$ cat src/rtl/mips_muldiv_unit.sv
// Iterative MIPS multiply/divide unit owning the HI/LO pair.
// Shift-add multiply and restoring divide on operand magnitudes; signs are applied in a final fix-up cycle.
module mips_muldiv_unit #(
    parameter int WIDTH = 32
) (
    input  logic             clk,
    input  logic             reset,
    input  logic             start,
    input  logic [2:0]       op,
    input  logic [WIDTH-1:0] a,
    input  logic [WIDTH-1:0] b,
    output logic             busy,
    output logic             done,
    output logic             div_by_zero,
    output logic [WIDTH-1:0] hi,
    output logic [WIDTH-1:0] lo
);

    localparam int CNT_W = $clog2(WIDTH + 1);

    typedef enum logic [1:0] {
        S_IDLE,
        S_RUN,
        S_FIX
    } state_t;

    state_t             r_state;
    logic [CNT_W-1:0]   r_cnt;
    logic               r_isDiv;
    logic               r_negRes;
    logic               r_negRem;
    logic               r_bZero;
    logic [WIDTH-1:0]   r_upper;
    logic [WIDTH-1:0]   r_lower;
    logic [WIDTH-1:0]   r_opB;
    logic               r_busy;
    logic               r_done;
    logic               r_dz;
    logic [WIDTH-1:0]   r_hi;
    logic [WIDTH-1:0]   r_lo;

    logic [WIDTH-1:0]   w_magA;
    logic [WIDTH-1:0]   w_magB;
    logic [WIDTH:0]     w_mulSum;
    logic [WIDTH:0]     w_divShift;
    logic [WIDTH:0]     w_divTrial;
    logic               w_divOk;
    logic [2*WIDTH-1:0] w_prod;
    logic [2*WIDTH-1:0] w_prodSigned;
    logic [WIDTH-1:0]   w_quo;
    logic [WIDTH-1:0]   w_rem;

    always_comb begin
        w_magA = (op[0] && a[WIDTH-1]) ? -a : a;
        w_magB = (op[0] && b[WIDTH-1]) ? -b : b;
    end

    // upper/lower hold {partial product, multiplier} or {remainder, dividend/quotient}
    always_comb begin
        w_mulSum   = {1'b0, r_upper} + (r_lower[0] ? {1'b0, r_opB} : {(WIDTH+1){1'b0}});
        w_divShift = {r_upper, r_lower[WIDTH-1]};
        w_divTrial = w_divShift - {1'b0, r_opB};
        w_divOk    = ~w_divTrial[WIDTH];
    end

    always_comb begin
        w_prod       = {r_upper, r_lower};
        w_prodSigned = r_negRes ? -w_prod : w_prod;
        w_quo        = r_bZero ? {WIDTH{1'b1}} : (r_negRes ? -r_lower : r_lower);
        w_rem        = r_negRem ? -r_upper : r_upper;
    end

    always_ff @(posedge clk or posedge reset) begin
        if (reset) begin
            r_state  <= S_IDLE;
            r_cnt    <= '0;
            r_isDiv  <= 1'b0;
            r_negRes <= 1'b0;
            r_negRem <= 1'b0;
            r_bZero  <= 1'b0;
            r_upper  <= '0;
            r_lower  <= '0;
            r_opB    <= '0;
            r_busy   <= 1'b0;
            r_done   <= 1'b0;
            r_dz     <= 1'b0;
            r_hi     <= '0;
            r_lo     <= '0;
        end else begin
            r_done <= 1'b0;
            r_dz   <= 1'b0;
            case (r_state)
                S_IDLE: begin
                    if (start && !op[2]) begin
                        r_upper  <= '0;
                        r_lower  <= w_magA;
                        r_opB    <= w_magB;
                        r_isDiv  <= op[1];
                        r_negRes <= op[0] & (a[WIDTH-1] ^ b[WIDTH-1]);
                        r_negRem <= op[0] & a[WIDTH-1];
                        r_bZero  <= (b == '0);
                        r_cnt    <= CNT_W'(WIDTH);
                        r_busy   <= 1'b1;
                        r_state  <= S_RUN;
                    end else if (start && !op[1]) begin
                        if (op[0]) begin
                            r_lo <= a;
                        end else begin
                            r_hi <= a;
                        end
                    end
                end
                S_RUN: begin
                    if (r_isDiv) begin
                        r_upper <= w_divOk ? w_divTrial[WIDTH-1:0] : w_divShift[WIDTH-1:0];
                        r_lower <= {r_lower[WIDTH-2:0], w_divOk};
                    end else begin
                        r_upper <= w_mulSum[WIDTH:1];
                        r_lower <= {w_mulSum[0], r_lower[WIDTH-1:1]};
                    end
                    r_cnt <= r_cnt - 1'b1;
                    if (r_cnt == CNT_W'(1)) begin
                        r_state <= S_FIX;
                    end
                end
                S_FIX: begin
                    if (r_isDiv) begin
                        r_hi <= w_rem;
                        r_lo <= w_quo;
                    end else begin
                        r_hi <= w_prodSigned[2*WIDTH-1:WIDTH];
                        r_lo <= w_prodSigned[WIDTH-1:0];
                    end
                    r_done  <= 1'b1;
                    r_dz    <= r_isDiv & r_bZero;
                    r_busy  <= 1'b0;
                    r_state <= S_IDLE;
                end
                default: begin
                    r_state <= S_IDLE;
                    r_busy  <= 1'b0;
                end
            endcase
        end
    end

    assign busy        = r_busy;
    assign done        = r_done;
    assign div_by_zero = r_dz;
    assign hi          = r_hi;
    assign lo          = r_lo;

endmodule
$ cat config.mk
export PLATFORM = asap7
export DESIGN_NAME = mips_muldiv_unit
export DESIGN_NICKNAME = d
export VERILOG_FILES = /design/src/rtl/mips_muldiv_unit.sv
export SDC_FILE = /design/constraint.sdc
export NUM_CORES = 1
export LEC_CHECK = 0
export BUFFER_PORTS_ARGS = -buffer_cell BUFx3_ASAP7_75t_R
export CAP_MARGIN = 20
export CORE_AREA = 1 1 29.3 29.5
export CORNER = WC
export CTS_CLUSTER_DIAMETER = 50
export CTS_CLUSTER_SIZE = 8
export DETAILED_ROUTE_END_ITERATION = 10
export DIE_AREA = 0 0 30.3 30.5
export MAX_ROUTING_LAYER = M5
export SYNTH_ARGS = -nofsm -noshare
export SYNTH_HDL_FRONTEND = slang
export SYNTH_SLANG_ARGS = --single-unit
export TNS_END_PERCENT = 30
$ cat constraint.sdc
# times in ps, capacitances in fF
create_clock -name clk -period 1663 [get_ports clk]
set_clock_uncertainty 5 [all_clocks]
set_input_delay 249.45 -clock clk [delete_from_list [all_inputs] [get_ports clk]]
set_output_delay 249.45 -clock clk [all_outputs]
set_load 1 [all_outputs]
==> metrics.cfg, run 1 <==
[outcome]
status=complete, no violations

[final_layout]
layout_common_cells=AO21x1, XNOR2x2, NAND2x1
final_nets=2496
final_common_cell=AO21x1
fin_area_um2=304
drive_above_1_share=0.407
antenna_cells=0
area_delta_synth_final_pct=9.22

[drt]
drcViolationCount=0
antenna_left=0
drt-total-wl_mm=7.83
via_per_inst=8.23
route.vias.total=22200
drt_iter0_drc=507
first_pass_iters=4
wire_per_inst_um=2.90

[grt]
grt_overflow_total=0
grt_max_degree=74
grt_pass1_vias=19400
grt_use_total=0.130
grt_pass1_wl_mm=11.5

[floorplanning]
die_w_um=30.3
fp-row-count=105
die_area_um2=924
start_util=0.348
ios=137
fp.dieH_um=30.5
core_area_um2=801

[power]
leakage_nw=3190
p_total_w=0.000931
vdd_drop_max_uv=1280
powerDensity_nw_per_um2=3060

[synthesis]
ys_warn_count=1
synth_top_area_cell=DFFASRHQNx1
synthCells=2241
ys_seq_area_frac=0.238
synth_flop_cell=DFFASRHQNx1
synth_top_area_frac=0.238
synth.avg_cell_area_um2=0.124
synthTopCellsByArea=DFFASRHQNx1, XNOR2x2, AO21x1
synth_seq_cells=175
async_flop_share=1.00
synth_cell_type_count=40
synth_area_um2=278

[critical_path]
cp-end-kind=register
cp_max_fo=27
reg2reg_to=r_upper[18]$_DFFE_PP0P_
worstRegToRegCells=11
worst_ep_required_time_ps=1765
rrSetupSlack_ps=743
arrival_ps=1022
startpoint_type=register
critPathKind=reg2reg
r2r-start=r_upper[23]$_DFFE_PP0P_

[hold_path]
hold_class=reg2reg
min_from=lo[19]$_DFFE_PP0P_
hold_end=lo[19]$_DFFE_PP0P_
hold_depth=1

[sta]
hold_viol=0
setup_ws_ps=743
setup-violations-final=0
whs_ps=78.0
timing.fmax_ghz=1.09
setup-tns-final_ps=0
min_period_over_period=0.553
relSlewSlack=0.101
fin_crit_ps=920
rsz0062_at_grt=no
worstMarginPinSlew_ps=288
slew_violations=0

[placed_design]
routabilityCongestion=0.656
dp_slack_ps=683
hpwlAfterDp_mm=5.93
port_buffers=136
placed_area_um2=295

[clocking]
clockBufferDepth=2
cts.sinks=175
cts_tree=done
post-cts-setup-buffers=0
ctsHtreeMaxLevel=4
ctsResizeCount=0
cts.clk_slew.worst_paths_ps=23
cts_root_buffer=BUFx8
clk-insertion-delay-late_ps=124
hold_buffers=0
numCtsBuffers=17

[job]
cap_violations=0

[critical path: stages (launching register included)]
cell         delay (ps)
DFFASRHQNx1         165
INVx1                64
AO22x1               65
AO221x1              57
OA211x2              68
AO221x1              52
AOI211x1             30
AO221x2              81
BUFx2               117
AND3x1               71
XNOR2x2              55
AO222x2              64
[where the power goes]
part	switching (W)	internal, W
Sequential	0.0000662	0.000131
Combinational	0.000285	0.000332
Clock	0.0000523	0.0000607
[routing by layer]
metal / vias to the layer above / wire length [µm] / GRT usage
M7: - / 0 / -
M1: 8006 / - / -
M5: 0 / 121 / 0.0160
M4: 102 / 716 / 0.0210
M3: 1394 / 3800 / 0.200
M6: 0 / 0 / -
M2: 12700 / 3180 / 0.248
[worst max path at each step]
stage	endpoint	startpoint	slack [ps]	cells past startpoint
2_1_floorplan	busy$_DFFE_PP0P_	reset	567	1
3_3_place_gp	r_lower[30]$_DFFE_PP0P_	a[3]	688	11
3_5_place_dp	r_lower[30]$_DFFE_PP0P_	a[3]	683	11
4_1_cts	r_upper[18]$_DFFE_PP0P_	r_upper[23]$_DFFE_PP0P_	745	11
5_1_grt	r_upper[18]$_DFFE_PP0P_	r_upper[23]$_DFFE_PP0P_	723	11
6_report	r_upper[18]$_DFFE_PP0P_	r_upper[23]$_DFFE_PP0P_	743	11
[kinds of logic (layout without fill, tap and decap cells)]
| family | Yosys count | count (layout) | share of synthesized area |
|---|---|---|---|
| DFF | 175 | 175 | 0.238 |
| xor gates and xnor gates | 251 | 251 | 0.145 |
| other | 1 | 175 | 0.000157 |
| and+or+nand+nor | 727 | 727 | 0.238 |
| buffers and inverters | 347 | 369 | 0.0728 |
| AOI/OAI and AO/OA | 705 | 705 | 0.289 |
| adders and majority gates | 35 | 35 | 0.0170 |
[cell usage after synthesis, drive strengths merged, types with 6 or more instances]
cell	n
AND5	14
DFFASRHQN	175
AO21	217
AOI21	70
OAI22	11
AND4	51
NAND3	12
AOI211	14
OA33	6
OR3	61
OA21	132
AO222	17
AO22	11
OR2	56
AND3	89
BUF	174
AO221	17
NAND2	181
OAI21	41
XNOR2	207
INV	173
AO32	25
MAJ	33
NOR2	72
AND2	172
AOI22	10
OR5	11
OR4	7
OA211	102
AO31	9
AO211	8
AOI221	7
XOR2	44
[through the flow]
step / utilization / cells
final: 0.380 / 2700
after global routing: 0.380 / 2700
after CTS: 0.380 / 2700
after detailed placement: 0.369 / 2668
after global placement: 0.369 / 2668
after floorplan: - / 2415
[layout make-up]
class,count,area (µm²)
clock buffer,18,5.38
sequential,175,66.3
fill,3972,497
tie,175,7.65
timing repair buffer,164,14.3
tap,263,7.67
clock inverter,14,3.25
inverter,173,7.65
multi-input combinational,1718,192
[flip-flops by register name, indices dropped and copies added, names as in the netlist]
signal,count
r_upper,32
r_negRes,1
done,1
r_opB,32
r_cnt,6
hi,32
busy,1
div_by_zero,1
r_negRem,1
r_bZero,1
r_isDiv,1
r_lower,32
r_state,2
lo,32
Power figures use the tool's default switching activity.
==> run 2, diff against run 1 <==
==> constraint.sdc (replaced) <==
# times in ps, capacitances in fF
create_clock -name clk -period 900 [get_ports clk]
set_clock_uncertainty 5 [all_clocks]
set_input_delay 135 -clock clk [delete_from_list [all_inputs] [get_ports clk]]
set_output_delay 135 -clock clk [all_outputs]
set_load 1 [all_outputs]
==> run 2 against run 1 <==
  * Sequential share of layout area is 0.32 points lower
  * Maximum frequency is 12% higher
  * Non-clock buffer count is 51 higher
  * Routed wire length is 3.7% higher
  * Highest routed layer unchanged
  * Count of clock-buffer cells in the layout stayed put
  * Core utilization is 0.57 points higher
  * Sequential power is 66% higher
  * Critical path depth stayed put
  * Cell area is 1.5% higher
  * Combinational power is 94% higher
==> metrics.cfg, run 2 (synthesis results as in run 1) <==
[hold_path]
hold_class=in2async

[placed_design]
routabilityCongestion=0.698  ; +6.4%
dp_slack_ps=62.9  ; -620 ps
port_buffers=136  ; unchanged
hpwlAfterDp_mm=6.18  ; +4.2%
placed_area_um2=299  ; +1.3%

[sta]
setup-violations-final=0  ; unchanged
whs_ps=41.7  ; -36.4 ps
worstMarginPinSlew_ps=258  ; -30.0 ps
rsz0062_at_grt=no
setup_ws_ps=77.8  ; -665 ps
timing.fmax_ghz=1.22  ; +12%
slew_violations=0  ; unchanged
min_period_over_period=0.914  ; +0.360
hold_viol=0  ; unchanged
relSlewSlack=0.194  ; +0.0938
fin_crit_ps=822  ; -98.1 ps

[clocking]
ctsResizeCount=0  ; unchanged
clk-insertion-delay-late_ps=125  ; about the same
clockBufferDepth=2  ; unchanged
cts.sinks=175  ; unchanged
ctsHtreeMaxLevel=4  ; unchanged
post-cts-setup-buffers=0  ; unchanged
hold_buffers=0  ; unchanged
cts_tree=done
cts.clk_slew.worst_paths_ps=23  ; about the same
cts_root_buffer=BUFx8
numCtsBuffers=17  ; unchanged

[floorplanning]
fp.dieH_um=30.5  ; unchanged
fp-row-count=105  ; unchanged
start_util=0.348  ; unchanged
ios=137  ; unchanged
die_area_um2=924  ; unchanged
die_w_um=30.3  ; unchanged
core_area_um2=801  ; unchanged

[power]
powerDensity_nw_per_um2=5670  ; +85%
p_sw_w=0.000762  ; +89%
p_clk_frac=0.123  ; about the same
p_comb_frac=0.689  ; +0.023
switching_share=0.436  ; +0.00212
p_total_w=0.00175  ; +88%
power_frac_seq=0.187  ; -0.025
intPower_w=0.000983  ; +87%
vdd_drop_max_uv=2330  ; +82%
leakage_nw=3260  ; +2.1%

[grt]
grt_overflow_total=0  ; unchanged
grt_pass1_vias=19900  ; +2.4%
grt_max_degree=71  ; -4.1%
grt_pass1_wl_mm=11.9  ; +3.3%
grt_use_total=0.135  ; +0.00498

[outcome]
status=complete, no violations

[critical_path]
worstRegToRegCells=11  ; unchanged
cp_cell_sequence=INVx1, AO22x1, AO221x1, OA211x2, AO221x1, AOI211x1, AO221x2, BUFx3, AND2x2, XNOR2x2, AO222x2
critPathKind=reg2reg
slowest_delay_ps=146  ; -19 ps
cp_max_fo=25  ; -7.4%
worst_ep_required_time_ps=1002  ; -762 ps
startpoint_type=register
slowest_stage=DFFASRHQNx1
arrival_ps=924  ; -98 ps
cp-end-kind=register
cpMostUsedCell=AO221x1

[drt]
route.vias.total=22700  ; +2.4%
wire_per_inst_um=2.95  ; +1.8%
antenna_left=0  ; unchanged
drt-total-wl_mm=8.12  ; +3.7%
drt_iter0_drc=640  ; +26%
drcViolationCount=0  ; unchanged
first_pass_iters=6  ; +2
via_per_inst=8.27  ; +0.48%

[final_layout]
drive_above_1_share=0.419  ; +0.0122
final_common_cell=AO21x1
regArea_um2=66.3  ; unchanged
layout_common_cells=AO21x1, XNOR2x2, NAND2x1
area_delta_synth_final_pct=10.9
antenna_cells=0  ; unchanged
fillers=3993  ; +0.53%
final_nets=2547  ; +2.0%
fin_area_um2=308  ; +1.5%
multi_input_area_um2=192  ; unchanged

[job]
cap_violations=0  ; unchanged

-- run 2: changes by cell type in the layout (fill, tap and decap cells not counted) --
cell	previous run	this run
INVx4	1	0
CKINVDCx8	2	3
CKINVDCx10	2	4
INVx8	1	0
INVx5	4	1
BUFx10	0	1
BUFx5	3	5
INVx6	1	3
CKINVDCx6p67	3	2
CKINVDCx5p33	0	1
BUFx6f	3	2
BUFx2	20	69
-- run 2: area by class of cell --
cell class | count | share of cell area
clock buffers | 18 | 0.0179
clock inverters | 14 | 0.0127
inverters | 173 | 0.0249
multi-input cells | 1718 | 0.621
flip-flops and latches | 175 | 0.215
well taps | 263 | 0.0249
tie cells | 175 | 0.0248
repair buffers | 215 | 0.0586
-- run 2: through the flow --
stage / utilization / TNS (ps) / instances
2_1_floorplan: - / -38.5 / 2415
3_3_place_gp: 0.374 / 0 / 2719
3_5_place_dp: 0.374 / 0 / 2719
4_1_cts: 0.385 / 0 / 2751
5_1_grt: 0.385 / 0 / 2751
6_report: 0.385 / 0 / 2751
-- run 2: metal layers --
layer | up-vias | GRT usage | wire, µm
M1 | 8107 | - | -
M2 | 12900 | 0.255 | 3190
M3 | 1642 | 0.207 | 3900
M4 | 119 | 0.0248 | 889
M5 | 0 | 0.0168 | 136
M6 | 0 | - | 0
M7 | - | - | 0
-- run 2: worst max-delay path, delay by kind of cell (launching register included) --
kind | cells | cell delay (ps)
AO/OA/AOI/OAI | 7 | 401
XOR/XNOR | 1 | 52
buffers and inverters | 2 | 143
flip-flops | 1 | 146
AND/OR/NAND/NOR | 1 | 50
-- run 2: power groups by stage --
stage / sequential (W) / clock, W / combinational (W)
after global routing: 0.000332 / 0.000225 / 0.00125
final: 0.000328 / 0.000216 / 0.00120
after detailed placement: 0.000329 / 0 / 0.00119
after global placement: 0.000328 / 0 / 0.00118
after CTS: 0.000326 / 0.000218 / 0.00119
after floorplan: 0.000286 / 0 / 0.00107
-- run 2: worst paths after layout --
| check | from | endpoint | slack (ps) |
|---|---|---|---|
| max | r_upper[24]$_DFFE_PP0P_ | r_upper[7]$_DFFE_PP0P_ | 78 |
| min | reset | r_cnt[3]$_DFFE_PP0P_ | 42 |
| max reg2reg | r_upper[24]$_DFFE_PP0P_ | r_upper[7]$_DFFE_PP0P_ | 78 |
| min reg2reg | lo[14]$_DFFE_PP0P_ | lo[14]$_DFFE_PP0P_ | 79 |
| max in group asynchronous | reset | hi[21]$_DFFE_PP0P_ | 583 |
| min in group clk | b[21] | r_opB[21]$_DFFE_PP0P_ | 42 |
==> run 3, diff against run 2 <==
--- a/config.mk
+++ b/config.mk
@@ -5,7 +5,7 @@
 export SDC_FILE = /design/constraint.sdc
 export NUM_CORES = 1
 export LEC_CHECK = 0
-export BUFFER_PORTS_ARGS = -buffer_cell BUFx3_ASAP7_75t_R
+export BUFFER_PORTS_ARGS = -buffer_cell BUFx2_ASAP7_75t_R
 export CAP_MARGIN = 20
 export CORE_AREA = 1 1 29.3 29.5
 export CORNER = WC
==> run 3 against run 2 <==
  * Die area unchanged
  * Maximum frequency up 2.6%
  * Clock power is 3% lower
  * Sequential power barely moved
  * Total power shrank 0.69%
  * Non-clock buffer count decreased by 1
  * Count of clock-buffer cells in the layout unchanged
  * Routed wire length stayed put
  * Global-route usage barely moved
  * Sequential cell count did not move
  * Critical path type unchanged
==> metrics.cfg, run 3 (synthesis results as in run 1) <==
[power]
p_comb_frac=0.689  ; about the same
vdd_drop_max_uv=2470  ; +6.2%
powerDensity_nw_per_um2=5680  ; +0.32%
leakage_nw=3170  ; -2.6%
power_frac_seq=0.190  ; +0.003
p_clk_frac=0.121  ; -0.002
switching_share=0.437  ; +0.00144
p_sw_w=0.000759  ; -0.37%
intPower_w=0.000973  ; -0.94%

[sta]
fin_crit_ps=801  ; -21.0 ps
timing.fmax_ghz=1.25  ; +2.6%
min_period_over_period=0.890  ; -0.0234
setup-violations-final=0  ; unchanged
slew_violations=0  ; unchanged
worstMarginPinSlew_ps=258  ; +0.592 ps
setup_ws_ps=98.8  ; +21.0 ps
rsz0062_at_grt=no
hold_viol=0  ; unchanged
whs_ps=49.3  ; +7.62 ps
relSlewSlack=0.193  ; -0.00185

[grt]
grt_pass1_wl_mm=11.9  ; -0.29%
grt_overflow_total=0  ; unchanged
grt_pass1_vias=19900  ; -0.13%
grt_use_total=0.135  ; about the same
grt_max_degree=71  ; unchanged

[drt]
wl_m4_um=849  ; -4.5%
wl_m3_mm=3.94  ; +0.87%
first_pass_iters=4  ; -2
drt-total-wl_mm=8.12  ; unchanged
drcViolationCount=0  ; unchanged
wire_per_inst_um=2.95  ; about the same
via_per_inst=8.22  ; -0.56%
route.vias.total=22600  ; -0.59%
antenna_left=0  ; unchanged
drt_iter0_drc=532  ; -17%
wl_m2_mm=3.19  ; +0.19%

[critical_path]
worst_ep_required_time_ps=1001  ; about the same
slowest_delay_ps=113  ; -33 ps
critPathKind=reg2reg
slowest_stage=DFFASRHQNx1
r2r-start=r_opB[0]$_DFFE_PP0P_
cp_max_fo=36  ; +44%
rrSetupSlack_ps=99  ; +21 ps
reg2reg_to=r_upper[18]$_DFFE_PP0P_
startpoint_type=register
cpMostUsedCell=MAJx2
cp_cell_sequence=INVx1, AND2x2, FAx1, MAJx2, MAJx2, AOI21x1, OA21x2, NAND2x1, AO221x2, BUFx6f, AND3x1, XNOR2x2, AO222x2
worstRegToRegCells=13  ; +2
arrival_ps=903  ; -22 ps
cp-end-kind=register

[clocking]
cts.clk_slew.worst_paths_ps=24  ; about the same
ctsHtreeMaxLevel=4  ; unchanged
clockBufferDepth=2  ; unchanged
ctsResizeCount=0  ; unchanged
cts.sinks=175  ; unchanged
numCtsBuffers=17  ; unchanged
cts_root_buffer=BUFx8
hold_buffers=0  ; unchanged
cts_tree=done
clk-insertion-delay-late_ps=126  ; +2 ps
post-cts-setup-buffers=0  ; unchanged

[final_layout]
fillers=3981  ; -0.30%
area_delta_synth_final_pct=9.74
multi_input_area_um2=192  ; unchanged
regArea_um2=66.3  ; unchanged
final_common_cell=AO21x1
drive_above_1_share=0.419  ; about the same
fin_util=0.381  ; -0.00390
layout_common_cells=AO21x1, XNOR2x2, BUFx2
final_nets=2546  ; -0.039%
antenna_cells=0  ; unchanged

[floorplanning]
fp.dieH_um=30.5  ; unchanged
core_area_um2=801  ; unchanged
ios=137  ; unchanged
fp-row-count=105  ; unchanged
start_util=0.348  ; unchanged
die_area_um2=924  ; unchanged
die_w_um=30.3  ; unchanged

[job]
cap_violations=0  ; unchanged

[placed_design]
routabilityCongestion=0.670  ; -4.1%
hpwlAfterDp_mm=6.16  ; -0.26%
port_buffers=136  ; unchanged
dp_slack_ps=58.6  ; -4.34 ps

[hold_path]
hold_class=in2reg
min_from=b[24]
hold_end=r_opB[24]$_DFFE_PP0P_
hold_depth=3

[outcome]
status=complete, no violations

==> run 3: cell types whose count changed in the layout (fill, tap and decap cells not counted) <==
cell	delta
BUFx10	-1
INVx6	-1
CKINVDCx10	-1
CKINVDCx6p67	-1
INVx5	+3
CKINVDCx8	-3
INVx8	+3
BUFx6f	+1
BUFx2	+133
BUFx3	-134
==> run 3: worst max-delay path by stage <==
stage / start / cells past startpoint / endpoint
3_3_place_gp: b[1] / 11 / r_bZero$_DFFE_PP0P_
3_5_place_dp: b[0] / 11 / r_bZero$_DFFE_PP0P_
5_1_grt: r_opB[0]$_DFFE_PP0P_ / 13 / r_upper[18]$_DFFE_PP0P_
2_1_floorplan: r_lower[0]$_DFFE_PP0P_ / 17 / r_upper[21]$_DFFE_PP0P_
6_report: r_opB[0]$_DFFE_PP0P_ / 13 / r_upper[18]$_DFFE_PP0P_
4_1_cts: r_opB[0]$_DFFE_PP0P_ / 13 / r_upper[18]$_DFFE_PP0P_
==> run 3: power by group through the flow <==
stage | logic, W | clock network [W] | registers [W]
after global routing | 0.00124 | 0.000220 | 0.000334
final | 0.00120 | 0.000210 | 0.000330
after global placement | 0.00117 | 0 | 0.000330
after detailed placement | 0.00118 | 0 | 0.000331
after floorplan | 0.00107 | 0 | 0.000286
after CTS | 0.00119 | 0.000213 | 0.000328
==> run 3: metrics by stage <==
stage	std cells	setup TNS [ps]	cell area [µm²]	total power (W)
2_1_floorplan	2415	-38.5	286	0.00135
6_report	2750	0	305	0.00174
5_1_grt	2750	0	305	0.00179
4_1_cts	2750	0	305	0.00173
3_5_place_dp	2718	0	297	0.00151
3_3_place_gp	2718	0	297	0.00150
==> run 3: final cells by class <==
| cell class | count | area share |
|---|---|---|
| tie cells | 175 | 0.0251 |
| clock buffers | 18 | 0.0176 |
| multi-input cells | 1718 | 0.628 |
| flip-flops and latches | 175 | 0.217 |
| inverters | 173 | 0.0252 |
| repair buffers | 214 | 0.0528 |
| clock inverters | 14 | 0.00941 |
| well taps | 263 | 0.0251 |
==> run 3: layer usage <==
layer | up-vias | global-route usage | share of wire
M4 | 106 | 0.0212 | 0.10
M3 | 1549 | 0.210 | 0.49
M1 | 8106 | - | -
M7 | - | - | 0
M6 | 0 | - | 0
M5 | 0 | 0.0185 | 0.017
M2 | 12800 | 0.254 | 0.39
==> run 3: worst max-delay path: cells and delay by family (launching register included) <==
| family | cells | cell delay [ps] |
|---|---|---|
| and+or+nand+nor | 3 | 141 |
| adders and majority gates | 3 | 150 |
| buffers and inverters | 2 | 104 |
| xor gates and xnor gates | 1 | 54 |
| DFF | 1 | 113 |
| AOI/OAI and AO/OA | 4 | 209 |
